$ cat src/rtl/usb_fifo_byte_serializer_pkg.sv
`default_nettype none
// ============================================================================
//  Module   : usb_fifo_byte_serializer_pkg
//  Purpose  : Shared constants, state encodings, word type and byte-select
//             helper for the 64-bit word to USB FIFO byte serializer.
//  Revision : 1.0  initial release
// ============================================================================
package usb_fifo_byte_serializer_pkg;

    localparam int BYTES_PER_WORD = 8;
    localparam int IDX_W          = $clog2(BYTES_PER_WORD);
    localparam logic [IDX_W-1:0] LAST_IDX = IDX_W'(BYTES_PER_WORD - 1);

    // Serializer FSM encodings (2-bit)
    localparam logic [1:0] ST_IDLE = 2'd0;
    localparam logic [1:0] ST_SEND = 2'd1;
    localparam logic [1:0] ST_SIWU = 2'd2;

    // Packet word together with its end-of-event flag
    typedef struct packed {
        logic [63:0] data;
        logic        last;
    } word_t;

    // Byte number idx of a word in transmit order; msb_first puts [63:56] first
    function automatic logic [7:0] sel_byte(input logic [63:0]      word,
                                            input logic [IDX_W-1:0] idx,
                                            input logic             msb_first);
        logic [IDX_W-1:0] lane;
        lane = msb_first ? (LAST_IDX - idx) : idx;
        return word[{lane, 3'b000} +: 8];
    endfunction

endpackage
`default_nettype wire

$ cat src/rtl/usb_fifo_byte_serializer_hold.sv
`default_nettype none
// ============================================================================
//  Module   : word_hold_reg
//  Purpose  : One-entry holding register with last flag. in_ready is a
//             registered copy of "empty". When empty, an arriving word is
//             passed straight through so an idle consumer can take it on the
//             same edge it is transferred.
//  Revision : 1.0  initial release
// ============================================================================
module word_hold_reg
    import usb_fifo_byte_serializer_pkg::*;
(
    input  logic  clk,
    input  logic  rst,          // asynchronous, active low
    input  word_t in_word,
    input  logic  in_valid,
    output logic  in_ready,
    input  logic  take,         // consumer takes out_word this edge
    output word_t out_word,
    output logic  out_valid,
    output logic  held          // a word is stored in the register
);

    logic  valid_q;
    logic  valid_d;
    logic  ready_q;
    word_t word_q;
    logic  xfer;

    assign xfer      = in_valid && ready_q;
    assign out_valid = valid_q || xfer;
    assign out_word  = valid_q ? word_q : in_word;
    assign in_ready  = ready_q;
    assign held      = valid_q;

    // A stored word can only leave; an empty register fills unless bypassed
    always_comb begin
        valid_d = valid_q ? !take : (xfer && !take);
    end

    // Storage, occupancy and the registered ready flag
    always_ff @(posedge clk or negedge rst) begin
        if (!rst) begin
            valid_q <= 1'b0;
            ready_q <= 1'b0;
            word_q  <= '0;
        end else begin
            valid_q <= valid_d;
            ready_q <= !valid_d;
            if (xfer) begin
                word_q <= in_word;
            end
        end
    end

endmodule
`default_nettype wire

$ cat src/rtl/usb_fifo_byte_serializer.sv
`default_nettype none
// ============================================================================
//  Module   : usb_fifo_byte_serializer
//  Purpose  : Writes 64-bit packet words byte by byte into an FT245-style
//             synchronous USB FIFO, with one word double-buffered behind the
//             shifter and an optional send-immediate pulse after each event.
//  Revision : 1.0  initial release
// ============================================================================
module usb_fifo_byte_serializer
    import usb_fifo_byte_serializer_pkg::*;
#(
    parameter bit SIWU_EN     = 1'b1,
    parameter int SIWU_CYCLES = 2,       // 1..15
    parameter bit MSB_FIRST   = 1'b1
) (
    input  logic        clk,
    input  logic        rst,             // asynchronous, active low
    input  logic [63:0] word_data,
    input  logic        word_last,
    input  logic        word_valid,
    output logic        word_ready,
    output logic        word_sent,
    input  logic        usb_txe_n,
    output logic [7:0]  usb_data,
    output logic        usb_wr_n,
    output logic        usb_siwu_n,
    output logic [15:0] event_count,
    output logic        busy
);

    localparam logic [3:0] SIWU_LOAD = 4'(SIWU_CYCLES - 1);

    logic [1:0]       state_q,       state_d;
    logic [IDX_W-1:0] idx_q,         idx_d;
    logic [63:0]      shift_q,       shift_d;
    logic             shift_last_q,  shift_last_d;
    logic [3:0]       siwu_cnt_q,    siwu_cnt_d;
    logic             sent_q,        sent_d;
    logic [15:0]      event_count_q, event_count_d;

    word_t hold_in;
    word_t hold_out;
    logic  hold_out_valid;
    logic  hold_held;
    logic  take;
    logic  load;
    logic  accept;

    assign hold_in = '{data: word_data, last: word_last};

    word_hold_reg u_hold (
        .clk       (clk),
        .rst       (rst),
        .in_word   (hold_in),
        .in_valid  (word_valid),
        .in_ready  (word_ready),
        .take      (take),
        .out_word  (hold_out),
        .out_valid (hold_out_valid),
        .held      (hold_held)
    );

    // The FIFO takes a byte only on an edge where our strobe and its space flag are both low
    assign accept = (state_q == ST_SEND) && !usb_txe_n;

    // Next-state: byte stepping, end-of-word routing, SIWU timing, event counting
    always_comb begin
        state_d       = state_q;
        idx_d         = idx_q;
        shift_d       = shift_q;
        shift_last_d  = shift_last_q;
        siwu_cnt_d    = siwu_cnt_q;
        sent_d        = 1'b0;
        event_count_d = event_count_q;
        load          = 1'b0;
        case (state_q)
            ST_IDLE: begin
                load = hold_out_valid;
            end
            ST_SEND: begin
                if (accept) begin
                    idx_d = idx_q + 1'b1;
                    if (idx_q == LAST_IDX) begin
                        sent_d = 1'b1;
                        if (shift_last_q) begin
                            event_count_d = event_count_q + 16'd1;
                        end
                        if (shift_last_q && SIWU_EN) begin
                            state_d    = ST_SIWU;
                            siwu_cnt_d = SIWU_LOAD;
                        end else if (hold_out_valid) begin
                            load = 1'b1;
                        end else begin
                            state_d = ST_IDLE;
                        end
                    end
                end
            end
            ST_SIWU: begin
                if (siwu_cnt_q == 4'd0) begin
                    if (hold_out_valid) begin
                        load = 1'b1;
                    end else begin
                        state_d = ST_IDLE;
                    end
                end else begin
                    siwu_cnt_d = siwu_cnt_q - 4'd1;
                end
            end
            default: begin
                state_d = ST_IDLE;
            end
        endcase
        // Shared reload path: IDLE start, back-to-back word and post-SIWU restart
        take = load;
        if (load) begin
            shift_d      = hold_out.data;
            shift_last_d = hold_out.last;
            idx_d        = '0;
            state_d      = ST_SEND;
        end
    end

    // State registers; reset abandons any partial and held word
    always_ff @(posedge clk or negedge rst) begin
        if (!rst) begin
            state_q       <= ST_IDLE;
            idx_q         <= '0;
            shift_q       <= '0;
            shift_last_q  <= 1'b0;
            siwu_cnt_q    <= '0;
            sent_q        <= 1'b0;
            event_count_q <= '0;
        end else begin
            state_q       <= state_d;
            idx_q         <= idx_d;
            shift_q       <= shift_d;
            shift_last_q  <= shift_last_d;
            siwu_cnt_q    <= siwu_cnt_d;
            sent_q        <= sent_d;
            event_count_q <= event_count_d;
        end
    end

    // Strobes decode straight from state so reset releases them immediately
    assign usb_wr_n    = (state_q != ST_SEND);
    assign usb_siwu_n  = (state_q != ST_SIWU);
    assign usb_data    = (state_q == ST_SEND) ? sel_byte(shift_q, idx_q, MSB_FIRST) : 8'h00;
    assign word_sent   = sent_q;
    assign event_count = event_count_q;
    assign busy        = (state_q != ST_IDLE) || hold_held;

endmodule
`default_nettype wire

$ cat config.mk
export PLATFORM = ihp-sg13g2
export DESIGN_NAME = usb_fifo_byte_serializer
export DESIGN_NICKNAME = d
export VERILOG_FILES = /design/src/rtl/usb_fifo_byte_serializer_pkg.sv /design/src/rtl/usb_fifo_byte_serializer_hold.sv /design/src/rtl/usb_fifo_byte_serializer.sv
export SDC_FILE = /design/constraint.sdc
export NUM_CORES = 1
export LEC_CHECK = 0
export CAP_MARGIN = 20
export CORE_ASPECT_RATIO = 0.8
export CORE_MARGIN = 20
export CORE_UTILIZATION = 60
export DETAILED_ROUTE_END_ITERATION = 16
export DONT_BUFFER_PORTS = 1
export GPL_ROUTABILITY_DRIVEN = 0
export PLACE_DENSITY_LB_ADDON = 0.1
export SKIP_LAST_GASP = 1
export SLEW_MARGIN = 15
export SYNTH_ARGS = -nofsm -noshare
export SYNTH_HDL_FRONTEND = slang
export SYNTH_HIERARCHICAL = 1
export SYNTH_SLANG_ARGS = --single-unit
export TNS_END_PERCENT = 50
$ cat constraint.sdc
create_clock -name clk -period 3.5 [get_ports clk]
set_input_delay 0 -clock clk [delete_from_list [all_inputs] [get_ports clk]]
set_output_delay 0 -clock clk [all_outputs]
set_load 0.02 [all_outputs]
==> flow_summary_export.csv, run 1 <==
group,metric,value,unit
timing,relSlewSlack,0.839,
timing,fmax,565,MHz
power,finalPower,7.75,mW
timing,final.period_utilization,0.506,
yosys,synth-seq-area-share,0.575,
clocking,cts-buffers-inserted,49,
yosys,yosys.area.top_type_share,0.575,
floorplan,die_w,207,um
routing,first_iter_violations,184,
layout,final_cells,646,
clocking,path_clk_slew,0.03,ns
clocking,clock-sinks,158,
clocking,cts_resized,0,
timing,setup_ws,1.73,ns
timing,worst_pin_slew,0.402,ns
place,dp_cells,523,
worst_setup_path,crit_start,"u_hold/in_ready$_DFF_PN0_",
worst_setup_path,crit-reg2reg-launch,"u_hold/in_ready$_DFF_PN0_",
layout,finalInstanceArea,16100,um2
routing,post_drt_wl_per_cell,35.5,um
min_path,hold_depth,3,
power,leakagePower,502,nW
global_route,grt_max_degree,159,
timing,rsz0062_at_grt,"false",
worst_setup_path,worstReg2RegEnd,"shift_q[26]$_DFFE_PN0P_",
floorplan,core,21500,um2
layout,synthToLayoutAreaGrowth,19.3,%
job,drv_cap,0,
run_status,outcome,"finished, violations left",
worst_setup_path,critPathCaptureType,"register",
yosys,syn_area_per_cell,26.2,um2
global_route,antenna_found_initial,0,
place,dp_slack,1.78,ns
yosys,synth_cell_types,32,
layout,diodes,0,
timing,whs,0.0875,ns
yosys,synth-seq-cells,158,
yosys,synth.yosys.warnings,4,
routing,final_antenna_net_count,0,
yosys,ys_top_cells_by_count,"mux2_1, dfrbpq_1, nand2_1",
layout,final_core_util,0.748,
clocking,cts_buffer_depth,3,
worst_setup_path,required,3.74,ns
floorplan,initial_core_util,0.627,
power,ir_drop,0.00440,V
layout,nets,715,
yosys,synth_area_leaders,"dfrbpq_1, mux2_1, mux4_1",
clocking,cts_tree,"built",
place,dpl_cell_area,13300,um2
clocking,clock_latency,0.37,ns
worst_setup_path,path_class,"reg -> reg",
place,port_buffers,0,
clocking,cts-root-buf,"buf_8",
layout,fillers,763,
power,powerDensity,483,nW/um2
floorplan,n_tap_cell,0,
yosys,synth_cells,514,
global_route,grt_pass1_vias,4895,
routing,via_count,4379,
worst_setup_path,startpoint_type,"register",
yosys,netlist_area,13500,um2
routing,drc_errors,0,
yosys,yosysMostFrequentCell,"mux2_1",
worst_setup_path,rr_worst_depth,9,
yosys,synthesis.nets,583,
floorplan,dieArea,36100,um2
place,hpwl,16.0,mm
run_status,violations,"fanout limit",
worst_setup_path,arrival,2.01,ns
routing,viasPerCell,6.78,
timing,finalMaxSlewViolations,0,
global_route,grt_remaining_overflow,0,
timing,fin_crit,1.77,ns
timing,drv_fanout,3,
global_route,grt_usage,0.0848,
min_path,min_path_type,"in -> reg",
global_route,grt_pass1_wl,34.9,mm
routing,wl,22.9,mm
timing,setup_viol,0,
layout,layout-drive-gt1-share,0.0882,
clocking,cts_max_level,5,
yosys,dominantRegCellSynth,"dfrbpq_1",
timing,timing.final.hold_violations,0,
routing,metal4_length,171,um
yosys,synth_top_cell_by_area,"dfrbpq_1",
floorplan,die_h,174,um
timing,tns,0,ns
worst_setup_path,cp_max_fo,8,
routing,dr.pass1.iters,4,
worst_setup_path,ff2ff_setup_slack,1.73,ns
timing,skew,0.0132,ns
routing,wl_metal2,11.8,mm
worst_setup_path,crit_path_end,"shift_q[26]$_DFFE_PN0P_",
floorplan,core.rowCount,34,
routing,wl_metal3,11.0,mm
floorplan,io_pins,98,
[report_power, final]
part	switching [mW]	total, mW	internal [mW]
registers	0.335	3.90	3.56
logic	0.727	1.90	1.18
clock network	0.593	1.95	1.36
total	1.65	7.75	6.10
[final cells by class]
type                    instances  area [um2]  area share
clock buffers                  49        1500      0.0937
clock inverters                 2        10.9    0.000678
inverters                      10        54.4     0.00339
multi-input cells             317        5240       0.326
flip-flops and latches        158        7740       0.482
repair buffers                110        1510      0.0940
[worst max-delay path, cell delays in order (launching register included)]
cell and delay [ns]:
dfrbpq_1 0.23, a21oi_1 0.15, inv_1 0.08, nand2b_1 0.05
a21oi_1 0.09, a21oi_2 0.17, buf_1 0.20, buf_1 0.20
buf_1 0.26, mux2_1 0.21
[sequential cells by signal (all words and copies together), names as in the netlist]
register	cells
event_count	16
state_q	2
idx_q	3
u_hold/in_ready	1
shift_q	64
word_sent	1
u_hold/word_q	65
u_hold/held	1
shift_last_q	1
siwu_cnt_q	4
[cell usage in the layout, fill, tap and decap left out, drive strengths merged]
cell type,Yosys,final
a21oi,12,12
a22oi,2,2
and2,4,4
and3,2,2
and4,1,1
buf,29,89
dfrbpq,158,158
dlygate4sd3,0,70
inv,10,12
mux2,195,195
mux4,16,16
nand2,19,19
nand2b,11,11
nand3,6,6
nand4,5,5
nor2,5,5
nor2b,4,4
nor3,3,3
nor4,2,2
o21ai,5,5
or2,3,3
or3,1,1
or4,2,2
xnor2,12,12
xor2,7,7
[kinds of logic (layout without fill, tap and decap cells)]
family / count (synthesis) / after routing / synth area share
AOI/OAI and AO/OA: 19 / 19 / 0.0135
xor gates and xnor gates: 19 / 19 / 0.0205
buffers and inverters: 39 / 171 / 0.0359
DFF: 158 / 158 / 0.575
muxes: 211 / 211 / 0.308
and+or+nand+nor: 68 / 68 / 0.0469
[metal layers]
layer | GRT usage | up-vias | share of wire
Metal3 | 0.147 | 37 | 0.48
Metal2 | 0.197 | 2080 | 0.51
Metal5 | 0 | - | 0
Metal4 | 0 | 0 | 0.0075
Metal1 | - | 2262 | -
[how the worst min path moves through the flow]
stage | slack (ns) | startpoint | to
2_1_floorplan | 0.08 | usb_txe_n | word_sent$_DFF_PN0_
3_3_place_gp | 0.08 | usb_txe_n | word_sent$_DFF_PN0_
3_5_place_dp | 0.08 | usb_txe_n | word_sent$_DFF_PN0_
4_1_cts | -0.21 | rst | u_hold/word_q[58]$_DFFE_PN0P_
5_1_grt | 0.09 | word_valid | u_hold/word_q[22]$_DFFE_PN0P_
6_report | 0.09 | word_valid | u_hold/word_q[0]$_DFFE_PN0P_
[what timing repair did]
| action | 4_1_cts | 5_1_grt |
|---|---|---|
| setup buffers | 0 | 0 |
| hold buffers | 68 | 4 |
| endpoints found under the hold margin | 311 | 59 |
Note: power is estimated with default switching activity, not from simulation.
==> run 2: changes to the inputs <==
CORE_UTILIZATION = 56   (was 60)
clock period = 1.6 ns   (was 3.5 ns; I/O delays follow)
==> flow_summary_export.csv, run 2 (synthesized netlist as in run 1, its figures left out) <==
group,metric,value,unit
run_status,outcome,"finished, violations left",
run_status,violations,"fanout limit",
worst_setup_path,cp_max_fo,8,
clocking,cts-buffers-inserted,49,
worst_setup_path,rr_worst_depth,8,
timing,worst_pin_slew,0.318,ns
timing,tns,0,ns
floorplan,io_pins,98,
worst_setup_path,cp_slowest_stage_delay,0.32,ns
global_route,grt_pass1_wl,35.5,mm
min_path,min_path_type,"in -> reg",
place,hpwl,16.4,mm
routing,via_count,4382,
timing,skew,0.0173,ns
global_route,grt_max_degree,159,
worst_setup_path,cp_common_cell,"buf_2",
layout,largest_register_ffs,65,
power,ir_drop,0.0114,V
timing,setup_ws,0.135,ns
timing,relSlewSlack,0.873,
layout,nets,735,
worst_setup_path,required,1.60,ns
layout,final_cells,666,
place,port_buffers,0,
timing,drv_fanout,3,
job,drv_cap,0,
worst_setup_path,crit_chain,"buf_2 > mux4_1 > nand2b_1 > a21oi_1 > buf_2",
clocking,cts_buffer_depth,3,
timing,fin_crit,1.46,ns
global_route,antenna_found_initial,0,
power,leakagePower,574,nW
routing,wl,23.0,mm
place,dp_slack,0.161,ns
timing,finalMaxSlewViolations,0,
clocking,cts-root-buf,"buf_8",
floorplan,core,22900,um2
clocking,cts_tree,"built",
min_path,hold_depth,3,
clocking,clock-sinks,158,
layout,finalInstanceArea,16300,um2
place,dpl_cell_area,13500,um2
clocking,post-cts-setup-buffers,0,
worst_setup_path,startpoint_type,"register",
place,dp_cells,541,
timing,final.period_utilization,0.916,
routing,viasPerCell,6.58,
timing,whs,0.0616,ns
routing,final_antenna_net_count,0,
clocking,path_clk_slew,0.02,ns
layout,final_core_util,0.712,
timing,fmax,683,MHz
global_route,grt_usage,0.0825,
worst_setup_path,critPathCaptureType,"output port",
routing,dr.pass1.iters,4,
floorplan,dieArea,38100,um2
layout,synthToLayoutAreaGrowth,21.0,%
worst_setup_path,crit_family,"buffers and inverters",
floorplan,core.rowCount,35,
routing,post_drt_wl_per_cell,34.6,um
power,finalPower,17.2,mW
worst_setup_path,arrival,1.46,ns
worst_setup_path,path_buf_inv,2,
layout,regMostFlops,"u_hold/word_q",
floorplan,die_w,213,um
global_route,grt_remaining_overflow,0,
worst_setup_path,path_class,"reg -> out",
worst_setup_path,cp_slowest_cell,"mux4_1",
layout,layout_common_cells,"mux2_1, dfrbpq_1, dlygate4sd3_1",
floorplan,initial_core_util,0.589,
clocking,clock_latency,0.37,ns
global_route,grt_pass1_vias,4950,
clocking,cts_max_level,5,
power,powerDensity,1050,nW/um2
floorplan,n_tap_cell,0,
worst_setup_path,critical_path_depth,5,
routing,drc_errors,0,
timing,timing.final.hold_violations,0,
layout,layout_commonest_cell,"mux2_1",
timing,rsz0062_at_grt,"false",
layout,diodes,0,
floorplan,die_h,179,um
timing,setup_viol,0,
routing,first_iter_violations,118,
layout,layout-drive-gt1-share,0.114,
[run 2: worst register-to-register path, delay by kind of cell (launching register included)]
family | cells | stage delay, ns
buffers and inverters | 3 | 0.42
AOI/OAI and AO/OA | 3 | 0.41
DFF | 1 | 0.24
muxes | 1 | 0.20
and+or+nand+nor | 1 | 0.05
[run 2: layout make-up]
cell class	instances	area, um2
Multi-Input combinational cell	317	5240
Sequential cell	158	7740
Fill cell	882	6580
Clock inverter	2	10.9
Timing Repair Buffer	130	1740
Clock buffer	49	1500
Inverter	10	54.4
[run 2: path summary, 6_finish.rpt]
check                                           from                            end  slack [ns]
setup / recovery                idx_q[2]$_DFFE_PN0P_                    usb_data[7]        0.14
hold / removal                            word_valid  u_hold/word_q[15]$_DFFE_PN0P_        0.06
setup reg to reg           u_hold/in_ready$_DFF_PN0_        shift_q[41]$_DFFE_PN0P_        0.17
hold reg to reg            siwu_cnt_q[3]$_DFFE_PN0P_      siwu_cnt_q[3]$_DFFE_PN0P_        0.28
max in group asynchronous                        rst  u_hold/word_q[57]$_DFFE_PN0P_        0.62
min in group asynchronous                        rst        shift_q[50]$_DFFE_PN0P_        0.34
[run 2: repair_timing]
item / in CTS / in global routing
hold buffers: 70 / 4
endpoints found under the hold margin: 309 / 96
resized for setup: 2 / 0
endpoints found under the setup margin: 8 / 0
[run 2: where the power goes]
| part | switching, mW | internal (mW) | total, mW |
|---|---|---|---|
| clock | 1.28 | 2.96 | 4.24 |
| sequential | 0.681 | 7.80 | 8.48 |
| combinational | 1.68 | 2.75 | 4.43 |
[run 2: metal layers]
metal   vias up  part of all wire  track usage  wire, um
Metal1     2297                 -            -         -
Metal2     2046              0.50        0.190     11600
Metal3       39              0.49        0.145     11200
Metal4        0             0.011      0.00107       244
Metal5        -                 0            0         0
==> run 3: changes to the inputs <==
MAX_ROUTING_LAYER = Metal4   (was unset)
==> flow_summary_export.csv, run 3 (synthesized netlist as in run 1, its figures left out) <==
group,metric,value,unit
global_route,grt_usage,0.115,
floorplan,die_w,213,um
worst_setup_path,required,1.60,ns
layout,final_core_util,0.708,
global_route,antenna_found_initial,0,
clocking,path_clk_slew,0.02,ns
clocking,cts_buffer_depth,3,
clocking,clock_latency,0.37,ns
worst_setup_path,crit_chain,"buf_2 > mux4_1 > nand2b_1 > a21oi_1 > buf_2",
layout,finalInstanceArea,16200,um2
timing,final.period_utilization,0.917,
global_route,grtUsagemetal3,0.143,
floorplan,io_pins,98,
global_route,grt_remaining_overflow,0,
timing,timing.final.hold_violations,130,
run_status,outcome,"finished, violations left",
layout,layout-drive-gt1-share,0.112,
place,hpwl,16.4,mm
place,dpl_cell_area,13500,um2
worst_setup_path,arrival,1.47,ns
timing,whs,-0.242,ns
clocking,cts_max_level,5,
timing,rsz0062_at_grt,"false",
routing,first_iter_violations,145,
layout,nets,732,
routing,final_antenna_net_count,0,
floorplan,n_tap_cell,0,
worst_setup_path,path_buf_inv,2,
routing,post_drt_wl_per_cell,34.5,um
global_route,use_metal2,0.192,
clocking,clock-sinks,158,
global_route,grt_pass1_vias,4965,
timing,finalMaxSlewViolations,0,
global_route,grt-busiest-layer,"Metal2",
floorplan,die_h,179,um
worst_setup_path,startpoint_type,"register",
layout,largest_register_ffs,65,
timing,drv_fanout,2,
global_route,use_metal4,0.00107,
floorplan,core,22900,um2
worst_setup_path,crit_family,"buffers and inverters",
layout,regMostFlops,"u_hold/word_q",
layout,final_cells,663,
floorplan,initial_core_util,0.589,
global_route,grt_pass1_wl,35.6,mm
floorplan,dieArea,38100,um2
routing,wl,22.9,mm
timing,fmax,682,MHz
power,ir_drop,0.0114,V
place,port_buffers,0,
routing,viasPerCell,6.63,
place,dp_cells,541,
clocking,cts_tree,"built",
worst_setup_path,crit_start,"idx_q[2]$_DFFE_PN0P_",
timing,setup_viol,0,
worst_setup_path,critPathCaptureType,"output port",
worst_setup_path,cp_slowest_stage_delay,0.32,ns
routing,drc_errors,0,
clocking,cts-buffers-inserted,49,
worst_setup_path,ff2ff_setup_slack,0.16,ns
power,powerDensity,1060,nW/um2
worst_setup_path,cp_common_cell,"buf_2",
min_path,min_path_type,"in -> async",
job,drv_cap,0,
routing,dr.pass1.iters,4,
layout,layout_common_cells,"mux2_1, dfrbpq_1, dlygate4sd3_1",
timing,skew,0.00861,ns
floorplan,core.rowCount,35,
timing,worst_pin_slew,0.753,ns
worst_setup_path,cp_max_fo,8,
routing,metal4_length,217,um
routing,via_count,4399,
global_route,grt_max_degree,159,
worst_setup_path,crit-reg2reg-launch,"u_hold/in_ready$_DFF_PN0_",
layout,layout_commonest_cell,"mux2_1",
timing,fin_crit,1.47,ns
timing,relSlewSlack,0.700,
layout,diodes,0,
power,leakagePower,577,nW
run_status,violations,"hold timing, fanout limit",
clocking,post-cts-setup-buffers,0,
worst_setup_path,path_class,"reg -> out",
clocking,cts-root-buf,"buf_8",
routing,wl_metal2,11.5,mm
timing,tns,0,ns
worst_setup_path,cp_slowest_cell,"mux4_1",
layout,synthToLayoutAreaGrowth,20.2,%
routing,wl_metal3,11.2,mm
==> run 3: through the flow <==
stage / total power, mW / worst slack (ns)
after floorplan: 11.8 / 0.376
after global placement: 12.6 / 0.215
after detailed placement: 12.7 / 0.161
after CTS: 17.2 / 0.102
after global routing: 17.8 / 0.0166
final: 17.1 / 0.133
==> run 3: timing repair <==
| item | in CTS | in global routing |
|---|---|---|
| hold endpoints to repair | 309 | 28 |
| gates resized for setup | 2 | 0 |
| endpoints found under the setup margin | 8 | 0 |
| hold buffers | 70 | 1 |
==> run 3: layout make-up <==
cell class                      count  area, um2
Clock inverter                      2       10.9
Inverter                           10       54.4
Fill cell                         894       6680
Timing Repair Buffer              127       1630
Sequential cell                   158       7740
Multi-Input combinational cell    317       5240
Clock buffer                       49       1500
==> run 3: path summary, 6_finish.rpt <==
| kind | end | cells after the start |
|---|---|---|
| min in group clk | u_hold/word_q[15]$_DFFE_PN0P_ | 3 |
| worst max register to register | shift_q[61]$_DFFE_PN0P_ | 8 |
| max in group asynchronous | u_hold/word_q[43]$_DFFE_PN0P_ | 1 |
| worst min register to register | siwu_cnt_q[3]$_DFFE_PN0P_ | 2 |
| worst min-delay path | u_hold/word_q[58]$_DFFE_PN0P_ | 0 |
| worst max-delay path | usb_data[7] | 5 |
==> run 3: metal layers <==
layer	share of wire	up-vias
Metal1	-	2294
Metal2	0.50	2060
Metal3	0.49	45
Metal4	0.0095	0
Metal5	0	-
==> run 3: report_power, final <==
| group | internal [mW] | switching [mW] | total [mW] |
|---|---|---|---|
| combinational | 2.74 | 1.64 | 4.38 |
| sequential | 7.80 | 0.680 | 8.48 |
| clock | 2.96 | 1.28 | 4.25 |
| total | 13.5 | 3.61 | 17.1 |
